**src/rtl/shift_left_logical_seq.sv**
```systemverilog
// Multi-cycle logical left shifter: accepts an operand and shift amount over a
// valid/ready handshake, shifts one bit per clock, and presents result plus last bit out.
module shift_left_logical_seq #(
  parameter int WIDTH = 8,
  parameter int SHW   = 3
) (
  input  logic             clk,
  input  logic             rst,
  input  logic             in_valid,
  output logic             in_ready,
  input  logic [WIDTH-1:0] a,
  input  logic [SHW-1:0]   shift,
  output logic             out_valid,
  input  logic             out_ready,
  output logic [WIDTH-1:0] out,
  output logic             carry,
  output logic             busy
);

  typedef enum logic [1:0] {
    IDLE  = 2'd0,
    SHIFT = 2'd1,
    DONE  = 2'd2
  } state_t;

  state_t           state_q, state_d;
  logic [WIDTH-1:0] data_q, data_d;
  logic [SHW-1:0]   count_q, count_d;
  logic             carry_q, carry_d;

  always_ff @(posedge clk or posedge rst) begin
    if (rst) begin
      state_q <= IDLE;
      data_q  <= '0;
      count_q <= '0;
      carry_q <= 1'b0;
    end else begin
      state_q <= state_d;
      data_q  <= data_d;
      count_q <= count_d;
      carry_q <= carry_d;
    end
  end

  // The edge that sees count==1 performs the final shift and lands in DONE.
  always_comb begin
    state_d = state_q;
    data_d  = data_q;
    count_d = count_q;
    carry_d = carry_q;
    case (state_q)
      IDLE: begin
        if (in_valid) begin
          data_d  = a;
          count_d = shift;
          carry_d = 1'b0;
          state_d = (shift == '0) ? DONE : SHIFT;
        end
      end
      SHIFT: begin
        carry_d = data_q[WIDTH-1];
        data_d  = {data_q[WIDTH-2:0], 1'b0};
        count_d = count_q - SHW'(1);
        if (count_q == SHW'(1)) begin
          state_d = DONE;
        end
      end
      DONE: begin
        if (out_ready) begin
          state_d = IDLE;
        end
      end
      default: begin
        state_d = IDLE;
      end
    endcase
  end

  assign in_ready  = (state_q == IDLE);
  assign out_valid = (state_q == DONE);
  assign busy      = (state_q == SHIFT) || (state_q == DONE);
  assign out       = data_q;
  assign carry     = carry_q;

endmodule

```
**config.mk**
```make
export PLATFORM = ihp-sg13g2
export DESIGN_NAME = shift_left_logical_seq
export DESIGN_NICKNAME = d
export VERILOG_FILES = /design/src/rtl/shift_left_logical_seq.sv
export SDC_FILE = /design/constraint.sdc
export NUM_CORES = 1
export LEC_CHECK = 0
export BUFFER_PORTS_ARGS = -buffer_cell sg13g2_buf_2
export CAP_MARGIN = 20
export CORE_AREA = 22 22 85 88
export DETAILED_ROUTE_END_ITERATION = 8
export DIE_AREA = 0 0 107 110
export HOLD_SLACK_MARGIN = 0.12
export MAX_ROUTING_LAYER = Metal4
export PLACE_DENSITY = 0.59
export REMOVE_ABC_BUFFERS = 1
export SLEW_MARGIN = 20
export SYNTH_ARGS = -nofsm -noshare
export SYNTH_HDL_FRONTEND = slang
export SYNTH_SLANG_ARGS = --single-unit
```
**constraint.sdc**
```tcl
create_clock -name clk -period 0.8 [get_ports clk]
set_input_delay 0 -clock clk [delete_from_list [all_inputs] [get_ports clk]]
set_output_delay 0 -clock clk [all_outputs]
set_load 0.02 [all_outputs]
```
==> flow_summary.html, run 1 <==
<table>
<tr><th>Metric</th><th>Value</th></tr>
<tr><th colspan="2">Status</th></tr>
<tr><td>Result of the run</td><td>complete, but fails checks</td></tr>
<tr><td>Failing checks</td><td>setup timing</td></tr>
<tr><th colspan="2">Setup path</th></tr>
<tr><td>Critical Path Sink Type</td><td>output pin</td></tr>
<tr><td>Data arrival time of the critical path</td><td>0.82 ns</td></tr>
<tr><td>Critical-path top delay cell</td><td>sg13g2_dfrbpq_2</td></tr>
<tr><td>Required time at the endpoint of the critical path</td><td>roughly 0.80 ns</td></tr>
<tr><td>Top fanout value on the critical path</td><td>6</td></tr>
<tr><td>Kind of launch point of the worst setup path</td><td>flop</td></tr>
<tr><td>CP peak stage delay</td><td>between 0.2 and 0.3 ns</td></tr>
<tr><td>CP top delay family</td><td>flip-flops</td></tr>
<tr><td>Critical path buffer and inverter count</td><td>2</td></tr>
<tr><td>Type of the worst setup path</td><td>flop to output pin</td></tr>
<tr><td>Cell chain of the critical path</td><td>buf_8, nor2b_2, or2_1, buf_2</td></tr>
<tr><th colspan="2">STA</th></tr>
<tr><td>Unrepaired setup endpoints after global routing</td><td>true</td></tr>
<tr><td>Minimum period implied by the final worst setup slack</td><td>between 0.8 and 0.9 ns</td></tr>
<tr><td>Number of failing setup endpoints in the final timing report</td><td>3</td></tr>
<tr><td>Achievable clock frequency</td><td>1220 MHz</td></tr>
<tr><td>Worst-case clock skew</td><td>0.00725 ns</td></tr>
<tr><td>Max-slew violation count</td><td>0</td></tr>
<tr><td>Worst slew pin tran</td><td>around 0.21 ns</td></tr>
<tr><td>Pins over their fanout limit</td><td>0</td></tr>
<tr><td>Relative max-transition margin</td><td>91.7%</td></tr>
<tr><td>Endpoints failing hold</td><td>0</td></tr>
<tr><td>Final clock period utilization by the worst path</td><td>102%</td></tr>
<tr><td>Final worst slack</td><td>-0.0191 ns</td></tr>
<tr><th colspan="2">Clock network</th></tr>
<tr><td>Cts bufs inserted</td><td>3</td></tr>
<tr><td>Post-CTS clock slew at the launch and capture registers of the worst setup and hold paths</td><td>~0.09 ns</td></tr>
<tr><td>Root buffer selected by CTS</td><td>sg13g2_buf_2</td></tr>
<tr><td># H-tree levels</td><td>1</td></tr>
<tr><td>Clock tree from TritonCTS</td><td>done</td></tr>
<tr><td>Clock insertion delay at the later pin of the skew report</td><td>0.18 ns</td></tr>
<tr><td>CTS sink cnt</td><td>14</td></tr>
<tr><td>Deepest clock path buffer count</td><td>2</td></tr>
<tr><th colspan="2">Routing</th></tr>
<tr><td>Remaining antenna violation count</td><td>0</td></tr>
<tr><td>Via count</td><td>around 780</td></tr>
<tr><td>Routed wire length</td><td>3450 microns</td></tr>
<tr><td>DRC violations left</td><td>0</td></tr>
<tr><td>Via density per instance</td><td>roughly 5.5</td></tr>
<tr><td>Number of design-rule violations left by the first detailed-router iteration</td><td>50</td></tr>
<tr><td>Wire length per cell</td><td>24.3 microns</td></tr>
<tr><td>Iteration count of the initial detailed-routing pass</td><td>4</td></tr>
<tr><th colspan="2">Synth</th></tr>
<tr><td>Mean instance size in the synthesized netlist</td><td>16.9 sq um</td></tr>
<tr><td>Commonest cells in the synthesized netlist</td><td>sg13g2_dfrbpq_1, sg13g2_a21o_1, sg13g2_a21oi_1, sg13g2_nand2_1, sg13g2_nand3b_1</td></tr>
<tr><td>Yosys warnings</td><td>1</td></tr>
<tr><td>Synth top area share</td><td>47.8%</td></tr>
<tr><td>Cell taking the most area after synthesis</td><td>sg13g2_dfrbpq_1</td></tr>
<tr><td>Most common cell in the netlist</td><td>sg13g2_dfrbpq_1</td></tr>
<tr><td>Gate Count Post-Synth</td><td>85</td></tr>
<tr><td>Number of storage elements in the synthesis netlist</td><td>14</td></tr>
<tr><td>Sequential cell area fraction in the yosys report</td><td>a little under half</td></tr>
<tr><td>Unique cell type count in the Yosys netlist</td><td>26</td></tr>
<tr><td>Leading register cell type out of synthesis</td><td>sg13g2_dfrbpq_1</td></tr>
<tr><td>Top post-synthesis cells by area</td><td>sg13g2_dfrbpq_1, sg13g2_a21o_1, sg13g2_nand3b_1</td></tr>
<tr><td>Post-synthesis cell area</td><td>roughly 1400 sq um</td></tr>
<tr><th colspan="2">Job</th></tr>
<tr><td>Max-capacitance violation count</td><td>0</td></tr>
<tr><th colspan="2">Global routing</th></tr>
<tr><td>GRT Metal2 Usage</td><td>approximately an eighth</td></tr>
<tr><td>Global router's overall resource usage</td><td>just under 6%</td></tr>
<tr><td>Aggregate global routing overflow</td><td>0</td></tr>
<tr><td>First-pass GRT wire length</td><td>roughly 5300 microns</td></tr>
<tr><td>GRT Metal3 Usage</td><td>roughly 5.5%</td></tr>
<tr><td>Pin count of the biggest net entering global routing</td><td>9</td></tr>
<tr><td>Number of antenna violations at the first check in global routing</td><td>0</td></tr>
<tr><td>Vias in the first global route</td><td>827</td></tr>
<tr><td>Global route hottest layer</td><td>Metal2</td></tr>
<tr><td>Grt Metal4 use</td><td>0%</td></tr>
<tr><th colspan="2">Layout</th></tr>
<tr><td>Layout area overhead</td><td>49.3%</td></tr>
<tr><td>Final standard cell count with taps included and fillers excluded</td><td>approximately 140</td></tr>
<tr><td>Diodes inserted</td><td>0</td></tr>
<tr><td>Final nets</td><td>around 160</td></tr>
<tr><td>Post-layout instance area</td><td>~2100 sq um</td></tr>
<tr><td>Ratio of cells with drive above 1 in the final layout</td><td>between 30% and 40%</td></tr>
<tr><td>Total of fill cells in the finished design</td><td>229</td></tr>
<tr><th colspan="2">Floorplan</th></tr>
<tr><td>Effective utilization at floorplan</td><td>a little over a third</td></tr>
<tr><td>Die Outline Area</td><td>roughly 12,000 sq um</td></tr>
<tr><td>Die outline height</td><td>110 microns</td></tr>
<tr><td>Top-level I/O count</td><td>27</td></tr>
<tr><td>FP Rows</td><td>17</td></tr>
<tr><td>Core Footprint</td><td>~4000 sq um</td></tr>
<tr><td>TAP cells</td><td>0</td></tr>
<tr><td>Die Span X</td><td>approximately 110 microns</td></tr>
<tr><th colspan="2">Place</th></tr>
<tr><td>Cell area after placement</td><td>1750 sq um</td></tr>
<tr><td># placed instances</td><td>around 120</td></tr>
<tr><td>Number of port buffers</td><td>26</td></tr>
<tr><td>GP Congestion</td><td>approximately 0.59</td></tr>
<tr><td>Estimated wirelength of the detail-placed design</td><td>between 2000 and 2500 microns</td></tr>
<tr><th colspan="2">Power</th></tr>
<tr><td>Cell area power density</td><td>1600 nW/um^2</td></tr>
<tr><td>Reported leakage power</td><td>about 0.14 uW</td></tr>
<tr><td>Worst IR Drop VDD</td><td>about 22 mV</td></tr>
<tr><th colspan="2">Worst hold path</th></tr>
<tr><td>Min-delay worst type</td><td>primary input to asynchronous set/reset pin</td></tr>
</table>
-- cell type report --
class / instances / area (sq um) / share of cell area (%)
Timing Repair Buffer: 58 / 724 / 33.8
Sequential cell: 14 / 689 / 32.2
Multi-Input combinational cell: 61 / 666 / 31.1
Inverter: 6 / 36.3 / 1.69
Clock buffer: 3 / 27.2 / 1.27
-- routing by layer --
layer | vias to the layer above | routed length, microns | share of wire [%]
Metal1 | 423 | - | -
Metal2 | 351 | 2160 | 63
Metal3 | 2 | 1290 | 37
Metal4 | 0 | 3 | 0.087
Metal5 | - | 0 | 0
-- cell families after synthesis --
family	after synthesis	synth area share, %
AND/OR/NAND/NOR	38	27.1
flip-flops	14	47.8
buffers and inverters	10	7.46
AO/OA/AOI/OAI	23	17.7
-- per-stage QoR --
| stage | hold WS [ns] | worst slack [ns] | TNS [ns] | utilization (%) | total power [uW] |
|---|---|---|---|---|---|
| after detailed placement | 0.237 | 0.0138 | 0 | 43.4 | 2930 |
| after global routing | 0.196 | -0.0752 | -0.367 | 53.0 | 3620 |
| after floorplan | 0.117 | -0.0577 | -0.614 | - | 2320 |
| after CTS | 0.183 | -0.00200 | -0.00272 | 50.7 | 3270 |
| after global placement | 0.222 | 0.0400 | 0 | 43.4 | 2920 |
| final | 0.184 | -0.0191 | -0.0365 | 53.0 | 3440 |
-- worst paths after layout --
| path | startpoint | to | slack [ns] | depth (start not counted) |
|---|---|---|---|---|
| min in group clk | in_valid | count_q[1] | 0.22 | 5 |
| worst min-delay path | rst | state_q[1] | 0.18 | 2 |
| max in group asynchronous | rst | out[0] | 0.48 | 3 |
| worst max-delay path | state_q[0] | busy | -0.02 | 4 |
| worst max register to register | state_q[0] | out[6] | -0.01 | 5 |
| worst min register to register | carry | carry | 0.32 | 1 |
-- sequential cells by signal, indices dropped and copies added, names as in the netlist --
name,cells
count_q,3
out,8
state_q,2
carry,1
-- power breakdown --
group / switching (uW) / internal (uW)
registers: 172 / 1370
logic: 722 / 946
clock network: 147 / 76.0
-- cell usage in the layout (no fill, tap or decap), types with 2 or more instances in the layout --
master	synthesis	routed
sg13g2_dlygate4sd3_1	0	14
sg13g2_dfrbpq_2	0	2
sg13g2_nand3b_1	8	8
sg13g2_nand2_2	1	2
sg13g2_nor2b_2	2	3
sg13g2_dfrbpq_1	14	12
sg13g2_inv_2	2	2
sg13g2_o21ai_1	2	2
sg13g2_nand3_1	4	4
sg13g2_buf_8	2	5
sg13g2_a22oi_1	2	2
sg13g2_nand2_1	8	7
sg13g2_nor3_1	3	2
sg13g2_buf_2	1	30
sg13g2_nor2_1	3	2
sg13g2_inv_1	4	4
sg13g2_a21o_1	10	10
sg13g2_or2_1	2	2
sg13g2_buf_1	0	10
sg13g2_a21oi_1	8	7
-- what timing repair did --
action,4_1_cts,5_1_grt
resized for setup,5,6
setup buffers,2,4
hold endpoints to repair,13,0
hold buffers,14,0
endpoints found under the setup margin,9,13
pin swaps,0,6
Power figures use the tool's default switching activity.
==> inputs of run 2 (changes only) <==
--- a/config.mk
+++ b/config.mk
@@ -7,12 +7,13 @@
 export LEC_CHECK = 0
 export BUFFER_PORTS_ARGS = -buffer_cell sg13g2_buf_2
 export CAP_MARGIN = 20
-export CORE_AREA = 22 22 85 88
+export CORE_MARGIN = 22
+export CORE_UTILIZATION = 23
 export DETAILED_ROUTE_END_ITERATION = 8
-export DIE_AREA = 0 0 107 110
+export GPL_TIMING_DRIVEN = 0
 export HOLD_SLACK_MARGIN = 0.12
 export MAX_ROUTING_LAYER = Metal4
-export PLACE_DENSITY = 0.59
+export PLACE_DENSITY = 0.4
 export REMOVE_ABC_BUFFERS = 1
 export SLEW_MARGIN = 20
 export SYNTH_ARGS = -nofsm -noshare
==> flow_summary.html, run 2 (synthesis gave the netlist of run 1 again) <==
<table>
<tr><th>Metric</th><th>Value</th></tr>
<tr><th colspan="2">STA</th></tr>
<tr><td>Worst-case clock skew</td><td>0.000193 ns (-0.00705 ns)</td></tr>
<tr><td>Final worst slack</td><td>0.0238 ns (+0.0429 ns)</td></tr>
<tr><td>Worst slew pin tran</td><td>0.265 ns (+0.0565 ns)</td></tr>
<tr><td>Achievable clock frequency</td><td>1290 MHz (+5.5%)</td></tr>
<tr><td>Unrepaired setup endpoints after global routing</td><td>true</td></tr>
<tr><td>Relative max-transition margin</td><td>89.4% (-2.3 points)</td></tr>
<tr><td>Max-slew violation count</td><td>0 (unchanged)</td></tr>
<tr><td>Pins over their fanout limit</td><td>0 (unchanged)</td></tr>
<tr><td>Endpoints failing hold</td><td>0 (unchanged)</td></tr>
<tr><td>Number of failing setup endpoints in the final timing report</td><td>0 (-3)</td></tr>
<tr><td>Final clock period utilization by the worst path</td><td>97.0% (-5.4 points)</td></tr>
<tr><td>Minimum period implied by the final worst setup slack</td><td>0.776 ns (-0.0429 ns)</td></tr>
<tr><th colspan="2">Routing</th></tr>
<tr><td>Routed wire length</td><td>3410 microns (-1.2%)</td></tr>
<tr><td>Iteration count of the initial detailed-routing pass</td><td>3 (-1)</td></tr>
<tr><td>Routed length on Metal2</td><td>1680 microns (-22%)</td></tr>
<tr><td>Via density per instance</td><td>5.45 (-0.21%)</td></tr>
<tr><td>Number of design-rule violations left by the first detailed-router iteration</td><td>52 (+4.0%)</td></tr>
<tr><td>Remaining antenna violation count</td><td>0 (unchanged)</td></tr>
<tr><td>Metal4 Routed Length</td><td>2 microns (-33%)</td></tr>
<tr><td>Via count</td><td>758 (-2.3%)</td></tr>
<tr><td>Routed length on Metal3</td><td>1720 microns (+34%)</td></tr>
<tr><td>Wire length per cell</td><td>24.5 microns (+0.91%)</td></tr>
<tr><td>DRC violations left</td><td>0 (unchanged)</td></tr>
<tr><th colspan="2">Power</th></tr>
<tr><td>Cell area power density</td><td>1630 nW/um^2 (+1.5%)</td></tr>
<tr><td>Combinational Power Share</td><td>45.0% (-3.5 points)</td></tr>
<tr><td>Clock power share</td><td>8.6% (+2.1 points)</td></tr>
<tr><td>Switching power</td><td>989 uW (-5.1%)</td></tr>
<tr><td>Switch share</td><td>30.0% (-0.26 points)</td></tr>
<tr><td>Worst IR Drop VDD</td><td>8.70 mV (-61%)</td></tr>
<tr><td>Cell-internal power</td><td>2300 uW (-3.9%)</td></tr>
<tr><td>Reported leakage power</td><td>0.253 uW (+85%)</td></tr>
<tr><td>Portion of total power attributed to sequential cells</td><td>46.4% (+1.4 points)</td></tr>
<tr><th colspan="2">Layout</th></tr>
<tr><td>Layout area overhead</td><td>40.8%</td></tr>
<tr><td>Flip-flop count of the largest register after layout</td><td>8 (unchanged)</td></tr>
<tr><td>Final core occ</td><td>34.0% (-19 points)</td></tr>
<tr><td>Most frequent standard cell in the layout excluding fill and tap cells</td><td>sg13g2_buf_2</td></tr>
<tr><td>Ratio of cells with drive above 1 in the final layout</td><td>31.7% (-5.0 points)</td></tr>
<tr><td>Final nets</td><td>156 (-1.9%)</td></tr>
<tr><td>Diodes inserted</td><td>0 (unchanged)</td></tr>
<tr><td>Leading cell types in the layout, fill and taps excluded</td><td>sg13g2_buf_2, sg13g2_dfrbpq_1, sg13g2_buf_1, sg13g2_dlygate4sd3_1, sg13g2_a21o_1</td></tr>
<tr><th colspan="2">Clock network</th></tr>
<tr><td>CTS sink cnt</td><td>14 (unchanged)</td></tr>
<tr><td>Cts bufs inserted</td><td>3 (unchanged)</td></tr>
<tr><td>Clock insertion delay at the later pin of the skew report</td><td>0.17 ns (about the same)</td></tr>
<tr><td>Deepest clock path buffer count</td><td>2 (unchanged)</td></tr>
<tr><td>Post-CTS clock slew at the launch and capture registers of the worst setup and hold paths</td><td>0.05 ns (-0.04 ns)</td></tr>
<tr><td># H-tree levels</td><td>1 (unchanged)</td></tr>
<tr><td>Clock tree from TritonCTS</td><td>done</td></tr>
<tr><td>Root buffer selected by CTS</td><td>sg13g2_buf_4</td></tr>
<tr><th colspan="2">Setup path</th></tr>
<tr><td>CP peak stage delay</td><td>0.21 ns (-0.04 ns)</td></tr>
<tr><td>Crit-path most repeated cell</td><td>sg13g2_buf_8</td></tr>
<tr><td>Top fanout value on the critical path</td><td>8 (+2)</td></tr>
<tr><td>Required time at the endpoint of the critical path</td><td>0.86 ns (+0.06 ns)</td></tr>
<tr><td>CP top delay family</td><td>flip-flops</td></tr>
<tr><td>Critical path buffer and inverter count</td><td>2 (unchanged)</td></tr>
<tr><td>Register-to-Register Path Depth</td><td>5 (unchanged)</td></tr>
<tr><td>Data arrival time of the critical path</td><td>0.84 ns (+0.02 ns)</td></tr>
<tr><td>Kind of launch point of the worst setup path</td><td>flop</td></tr>
<tr><td>Critical-path top delay cell</td><td>sg13g2_dfrbpq_2</td></tr>
<tr><td>Worst path depth</td><td>5 (+1)</td></tr>
<tr><td>Critical Path Sink Type</td><td>flop</td></tr>
<tr><td>Cell chain of the critical path</td><td>buf_8, or2_2, nand2_2, buf_8, a21o_1</td></tr>
<tr><td>Type of the worst setup path</td><td>flop to flop</td></tr>
<tr><th colspan="2">Place</th></tr>
<tr><td>Number of port buffers</td><td>26 (unchanged)</td></tr>
<tr><td>Worst slack at placement</td><td>-0.311 ns (-0.325 ns)</td></tr>
<tr><td>Estimated wirelength of the detail-placed design</td><td>2680 microns (+8.3%)</td></tr>
<tr><td>GP Congestion</td><td>0.638 (+8.3%)</td></tr>
<tr><th colspan="2">Job</th></tr>
<tr><td>Max-capacitance violation count</td><td>0 (unchanged)</td></tr>
<tr><th colspan="2">Global routing</th></tr>
<tr><td>Global router's overall resource usage</td><td>4.36% (-1.5 points)</td></tr>
<tr><td>Vias in the first global route</td><td>872 (+5.4%)</td></tr>
<tr><td>Number of antenna violations at the first check in global routing</td><td>0 (unchanged)</td></tr>
<tr><td>Aggregate global routing overflow</td><td>0 (unchanged)</td></tr>
<tr><td>Pin count of the biggest net entering global routing</td><td>9 (unchanged)</td></tr>
<tr><td>First-pass GRT wire length</td><td>5360 microns (+0.13%)</td></tr>
<tr><th colspan="2">Floorplan</th></tr>
<tr><td>Top-level I/O count</td><td>27 (unchanged)</td></tr>
<tr><td>FP Rows</td><td>20 (+3)</td></tr>
<tr><td>Die Span X</td><td>123 microns (+15%)</td></tr>
<tr><td>Die Outline Area</td><td>15,100 sq um (+29%)</td></tr>
<tr><td>Effective utilization at floorplan</td><td>24.1% (-11 points)</td></tr>
<tr><td>Die outline height</td><td>123 microns (+12%)</td></tr>
<tr><td>TAP cells</td><td>0 (unchanged)</td></tr>
<tr><td>Core Footprint</td><td>5950 sq um (+47%)</td></tr>
<tr><th colspan="2">Status</th></tr>
<tr><td>Result of the run</td><td>finished clean</td></tr>
<tr><th colspan="2">Worst hold path</th></tr>
<tr><td>Min-delay worst type</td><td>primary input to flop</td></tr>
<tr><td>Worst hold stages</td><td>4</td></tr>
</table>
run 2: path summary, 6_finish.rpt:
kind	start	endpoint	slack [ns]
min reg2reg	carry	carry	0.32
max reg2reg	state_q[0]	out[7]	0.02
min in group asynchronous	rst	state_q[0]	0.24
max	state_q[0]	out[7]	0.02
max in group asynchronous	rst	carry	0.45
min	in_valid	out[1]	0.12
run 2: per-layer routing:
| metal | vias to the layer above | GRT usage (%) | part of all wire, % |
|---|---|---|---|
| Metal1 | 417 | - | - |
| Metal2 | 339 | 7.19 | 49 |
| Metal3 | 2 | 5.51 | 51 |
| Metal4 | 0 | 0 | 0.059 |
| Metal5 | - | - | 0 |
run 2: area by class of cell:
cell class / count / area (sq um)
fill: 418 / 3930
sequential: 14 / 688
multi-input combinational: 61 / 646
timing repair buffer: 55 / 608
clock buffer: 3 / 43.5
inverter: 6 / 36.3
run 2: repair_timing:
| action | 4_1_cts | 5_1_grt |
|---|---|---|
| setup endpoints to repair | 17 | 13 |
| hold buffers | 12 | 0 |
| pin swaps | 1 | 7 |
| hold endpoints to repair | 12 | 0 |
| gates resized for setup | 12 | 1 |
| setup buffers | 3 | 5 |
run 2: worst min-delay path: stages:
cell and delay [ns]:
sg13g2_buf_2 0.08, sg13g2_nand3b_1 0.05, sg13g2_a21oi_1 0.05, sg13g2_a21o_1 0.08
run 2: power groups by stage:
stage / clock, uW / combinational [uW] / sequential, uW
after floorplan: 0 / 649 / 1670
after global placement: 0 / 1090 / 1650
after detailed placement: 0 / 1290 / 1520
after CTS: 293 / 1460 / 1530
after global routing: 312 / 1620 / 1560
final: 283 / 1480 / 1530
run 2: metrics by stage:
stage | TNS [ns] | instance area, sq um | power, uW | instances | hold slack [ns]
floorplan | -0.614 | 1360 | 2320 | 81 | 0.117
global placement | -3.42 | 1600 | 2740 | 107 | 0.229
detailed placement | -3.13 | 1670 | 2810 | 117 | 0.225
CTS | 0 | 1980 | 3280 | 134 | 0.126
global route | -0.139 | 2020 | 3500 | 139 | 0.144
finish | 0 | 2020 | 3290 | 139 | 0.123
==> inputs of run 3 (changes only) <==
--- a/config.mk
+++ b/config.mk
@@ -10,7 +10,6 @@
 export CORE_MARGIN = 22
 export CORE_UTILIZATION = 23
 export DETAILED_ROUTE_END_ITERATION = 8
-export GPL_TIMING_DRIVEN = 0
 export HOLD_SLACK_MARGIN = 0.12
 export MAX_ROUTING_LAYER = Metal4
 export PLACE_DENSITY = 0.4
==> flow_summary.html, run 3 (synthesis gave the netlist of run 1 again) <==
<table>
<tr><th>Metric</th><th>Value</th></tr>
<tr><th colspan="2">Floorplan</th></tr>
<tr><td>FP Rows</td><td>20 (unchanged)</td></tr>
<tr><td>Die Outline Area</td><td>15,100 sq um (unchanged)</td></tr>
<tr><td>Die outline height</td><td>123 microns (unchanged)</td></tr>
<tr><td>Effective utilization at floorplan</td><td>24.1% (unchanged)</td></tr>
<tr><td>Top-level I/O count</td><td>27 (unchanged)</td></tr>
<tr><td>Die Span X</td><td>123 microns (unchanged)</td></tr>
<tr><td>TAP cells</td><td>0 (unchanged)</td></tr>
<tr><td>Core Footprint</td><td>5950 sq um (unchanged)</td></tr>
<tr><th colspan="2">Worst hold path</th></tr>
<tr><td>Source of the worst hold timing path</td><td>in_valid</td></tr>
<tr><td>Worst hold stages</td><td>3 (-1)</td></tr>
<tr><td>Min-delay worst type</td><td>primary input to flop</td></tr>
<tr><td>Capture endpoint of the worst hold path</td><td>count_q[2]</td></tr>
<tr><th colspan="2">STA</th></tr>
<tr><td>Unrepaired setup endpoints after global routing</td><td>true</td></tr>
<tr><td>Worst slew pin tran</td><td>0.186 ns (-0.0790 ns)</td></tr>
<tr><td>Sum Neg Setup Slack</td><td>0 ns (unchanged)</td></tr>
<tr><td>Achievable clock frequency</td><td>1270 MHz (-1.4%)</td></tr>
<tr><td>Number of failing setup endpoints in the final timing report</td><td>0 (unchanged)</td></tr>
<tr><td>Minimum period implied by the final worst setup slack</td><td>0.787 ns (+0.0113 ns)</td></tr>
<tr><td>Max-slew violation count</td><td>0 (unchanged)</td></tr>
<tr><td>Pins over their fanout limit</td><td>0 (unchanged)</td></tr>
<tr><td>Worst-case clock skew</td><td>0.000551 ns (+0.000358 ns)</td></tr>
<tr><td>Final hold slack</td><td>0.124 ns (+0.00120 ns)</td></tr>
<tr><td>Endpoints failing hold</td><td>0 (unchanged)</td></tr>
<tr><td>Relative max-transition margin</td><td>92.6% (+3.2 points)</td></tr>
<tr><td>Final clock period utilization by the worst path</td><td>98.4% (+1.4 points)</td></tr>
<tr><td>Final worst slack</td><td>0.0125 ns (-0.0113 ns)</td></tr>
<tr><th colspan="2">Layout</th></tr>
<tr><td>Diodes inserted</td><td>0 (unchanged)</td></tr>
<tr><td>Ratio of cells with drive above 1 in the final layout</td><td>35.7% (+4.1 points)</td></tr>
<tr><td>Final standard cell count with taps included and fillers excluded</td><td>140 (+0.72%)</td></tr>
<tr><td>Layout area overhead</td><td>44.1%</td></tr>
<tr><td>Total of fill cells in the finished design</td><td>400 (-4.3%)</td></tr>
<tr><td>Register area</td><td>688 sq um (unchanged)</td></tr>
<tr><td>Area of combinational cells with multiple inputs</td><td>655 sq um (+1.4%)</td></tr>
<tr><td>Most frequent standard cell in the layout excluding fill and tap cells</td><td>sg13g2_buf_2</td></tr>
<tr><td>Final nets</td><td>157 (+0.64%)</td></tr>
<tr><td>Leading cell types in the layout, fill and taps excluded</td><td>sg13g2_buf_2, sg13g2_dlygate4sd3_1, sg13g2_dfrbpq_1, sg13g2_a21o_1</td></tr>
<tr><td>Flip-flop count of the largest register after layout</td><td>8 (unchanged)</td></tr>
<tr><th colspan="2">Place</th></tr>
<tr><td>Worst slack at placement</td><td>-0.0166 ns (+0.295 ns)</td></tr>
<tr><td># placed instances</td><td>120 (+2.6%)</td></tr>
<tr><td>Estimated wirelength of the detail-placed design</td><td>2610 microns (-2.4%)</td></tr>
<tr><td>Number of port buffers</td><td>26 (unchanged)</td></tr>
<tr><td>GP Congestion</td><td>0.626 (-1.9%)</td></tr>
<tr><th colspan="2">Clock network</th></tr>
<tr><td>Clock tree from TritonCTS</td><td>done</td></tr>
<tr><td># H-tree levels</td><td>1 (unchanged)</td></tr>
<tr><td>Root buffer selected by CTS</td><td>sg13g2_buf_4</td></tr>
<tr><td>Deepest clock path buffer count</td><td>2 (unchanged)</td></tr>
<tr><td>Post-CTS clock slew at the launch and capture registers of the worst setup and hold paths</td><td>0.05 ns (about the same)</td></tr>
<tr><td>Clock insertion delay at the later pin of the skew report</td><td>0.18 ns (about the same)</td></tr>
<tr><td>CTS sink cnt</td><td>14 (unchanged)</td></tr>
<tr><td>Cts bufs inserted</td><td>3 (unchanged)</td></tr>
<tr><th colspan="2">Setup path</th></tr>
<tr><td>Type of the worst setup path</td><td>flop to flop</td></tr>
<tr><td>Reg-to-reg critical path endpoint</td><td>out[1]</td></tr>
<tr><td>Top fanout value on the critical path</td><td>8 (unchanged)</td></tr>
<tr><td>Internal reg-to-reg setup slack</td><td>0.01 ns (about the same)</td></tr>
<tr><td>Critical path buffer and inverter count</td><td>2 (unchanged)</td></tr>
<tr><td>Startpoint of the lowest-slack register-to-register path</td><td>state_q[0]</td></tr>
<tr><td>CP top delay family</td><td>flip-flops</td></tr>
<tr><td>Register-to-Register Path Depth</td><td>5 (unchanged)</td></tr>
<tr><td>Cell chain of the critical path</td><td>buf_8, or2_2, nand2_2, buf_8, a21o_1</td></tr>
<tr><td>Critical Path Sink Type</td><td>flop</td></tr>
<tr><td>Data arrival time of the critical path</td><td>0.85 ns (about the same)</td></tr>
<tr><td>Required time at the endpoint of the critical path</td><td>0.86 ns (about the same)</td></tr>
<tr><td>Critical-path top delay cell</td><td>sg13g2_dfrbpq_2</td></tr>
<tr><td>Kind of launch point of the worst setup path</td><td>flop</td></tr>
<tr><td>Crit-path most repeated cell</td><td>sg13g2_buf_8</td></tr>
<tr><td>CP peak stage delay</td><td>0.22 ns (about the same)</td></tr>
<tr><td>Setup crit start</td><td>state_q[0]</td></tr>
<tr><th colspan="2">Power</th></tr>
<tr><td>Reported leakage power</td><td>0.255 uW (+0.66%)</td></tr>
<tr><td>Cell area power density</td><td>1610 nW/um^2 (-0.86%)</td></tr>
<tr><td>Worst IR Drop VDD</td><td>9.95 mV (+14%)</td></tr>
<tr><th colspan="2">Status</th></tr>
<tr><td>Result of the run</td><td>finished clean</td></tr>
<tr><th colspan="2">Global routing</th></tr>
<tr><td>Global router's overall resource usage</td><td>4.30% (-0.064 points)</td></tr>
<tr><td>Number of antenna violations at the first check in global routing</td><td>0 (unchanged)</td></tr>
<tr><td>First-pass GRT wire length</td><td>5330 microns (-0.52%)</td></tr>
<tr><td>Aggregate global routing overflow</td><td>0 (unchanged)</td></tr>
<tr><td>Pin count of the biggest net entering global routing</td><td>9 (unchanged)</td></tr>
<tr><td>Vias in the first global route</td><td>875 (+0.34%)</td></tr>
<tr><th colspan="2">Routing</th></tr>
<tr><td>DRC violations left</td><td>0 (unchanged)</td></tr>
<tr><td>Routed wire length</td><td>3390 microns (-0.56%)</td></tr>
<tr><td>Wire length per cell</td><td>24.2 microns (-1.3%)</td></tr>
<tr><td>Remaining antenna violation count</td><td>0 (unchanged)</td></tr>
<tr><td>Via density per instance</td><td>5.32 (-2.4%)</td></tr>
<tr><td>Iteration count of the initial detailed-routing pass</td><td>4 (+1)</td></tr>
<tr><td>Via count</td><td>745 (-1.7%)</td></tr>
<tr><td>Number of design-rule violations left by the first detailed-router iteration</td><td>54 (+3.8%)</td></tr>
<tr><th colspan="2">Job</th></tr>
<tr><td>Max-capacitance violation count</td><td>0 (unchanged)</td></tr>
</table>
==> run 3: cell types whose count changed in the layout (fill, tap and decap cells not counted), sizes merged <==
cell,before,now
buf,46,45
dlygate4sd3,12,14
==> run 3: where the power goes <==
group          switching (uW)  total, uW  internal (uW)
clock network             150        289            139
logic                     679       1510            827
registers                 165       1540           1380
total                     994       3340           2350
==> run 3: final cells by class <==
type | instances | area share [%]
multi-input combinational | 61 | 31.7
timing repair buffer | 56 | 31.2
sequential | 14 | 33.2
inverter | 6 | 1.75
clock buffer | 3 | 2.11
==> run 3: worst min-delay path: stages <==
cell,delay (ns)
sg13g2_buf_2,0.08
sg13g2_a221oi_1,0.13
sg13g2_nor4_2,0.06
==> run 3: layer usage <==
metal,up-vias,wire length (microns),track usage (%)
Metal1,418,-,-
Metal2,327,1700,6.98
Metal3,0,1680,5.51
Metal4,0,0,0
Metal5,-,0,-
==> run 3: how the worst max path moves through the flow <==
stage               slack, ns  cells after the start     end
floorplan               -0.06                      3   carry
global placement         0.01                      5  out[4]
detailed placement      -0.02                      5  out[2]
CTS                     0.006                      4    busy
global route            -0.03                      5  out[3]
finish                   0.01                      5  out[1]
==> run 3: through the flow <==
step | area (sq um) | utilization [%] | total power (uW)
after floorplan | 1360 | - | 2320
final | 2070 | 34.8 | 3340
after global placement | 1720 | 28.8 | 2890
after CTS | 2030 | 34.1 | 3310
after global routing | 2070 | 34.8 | 3540
after detailed placement | 1720 | 28.8 | 2880
==> run 3: repair_timing <==
item / 4_1_cts / 5_1_grt
setup buffers: 2 / 1
pin swaps: 0 / 10
endpoints found under the setup margin: 6 / 14
resized for setup: 5 / 6
hold buffers: 14 / 0
hold endpoints to repair: 12 / 0
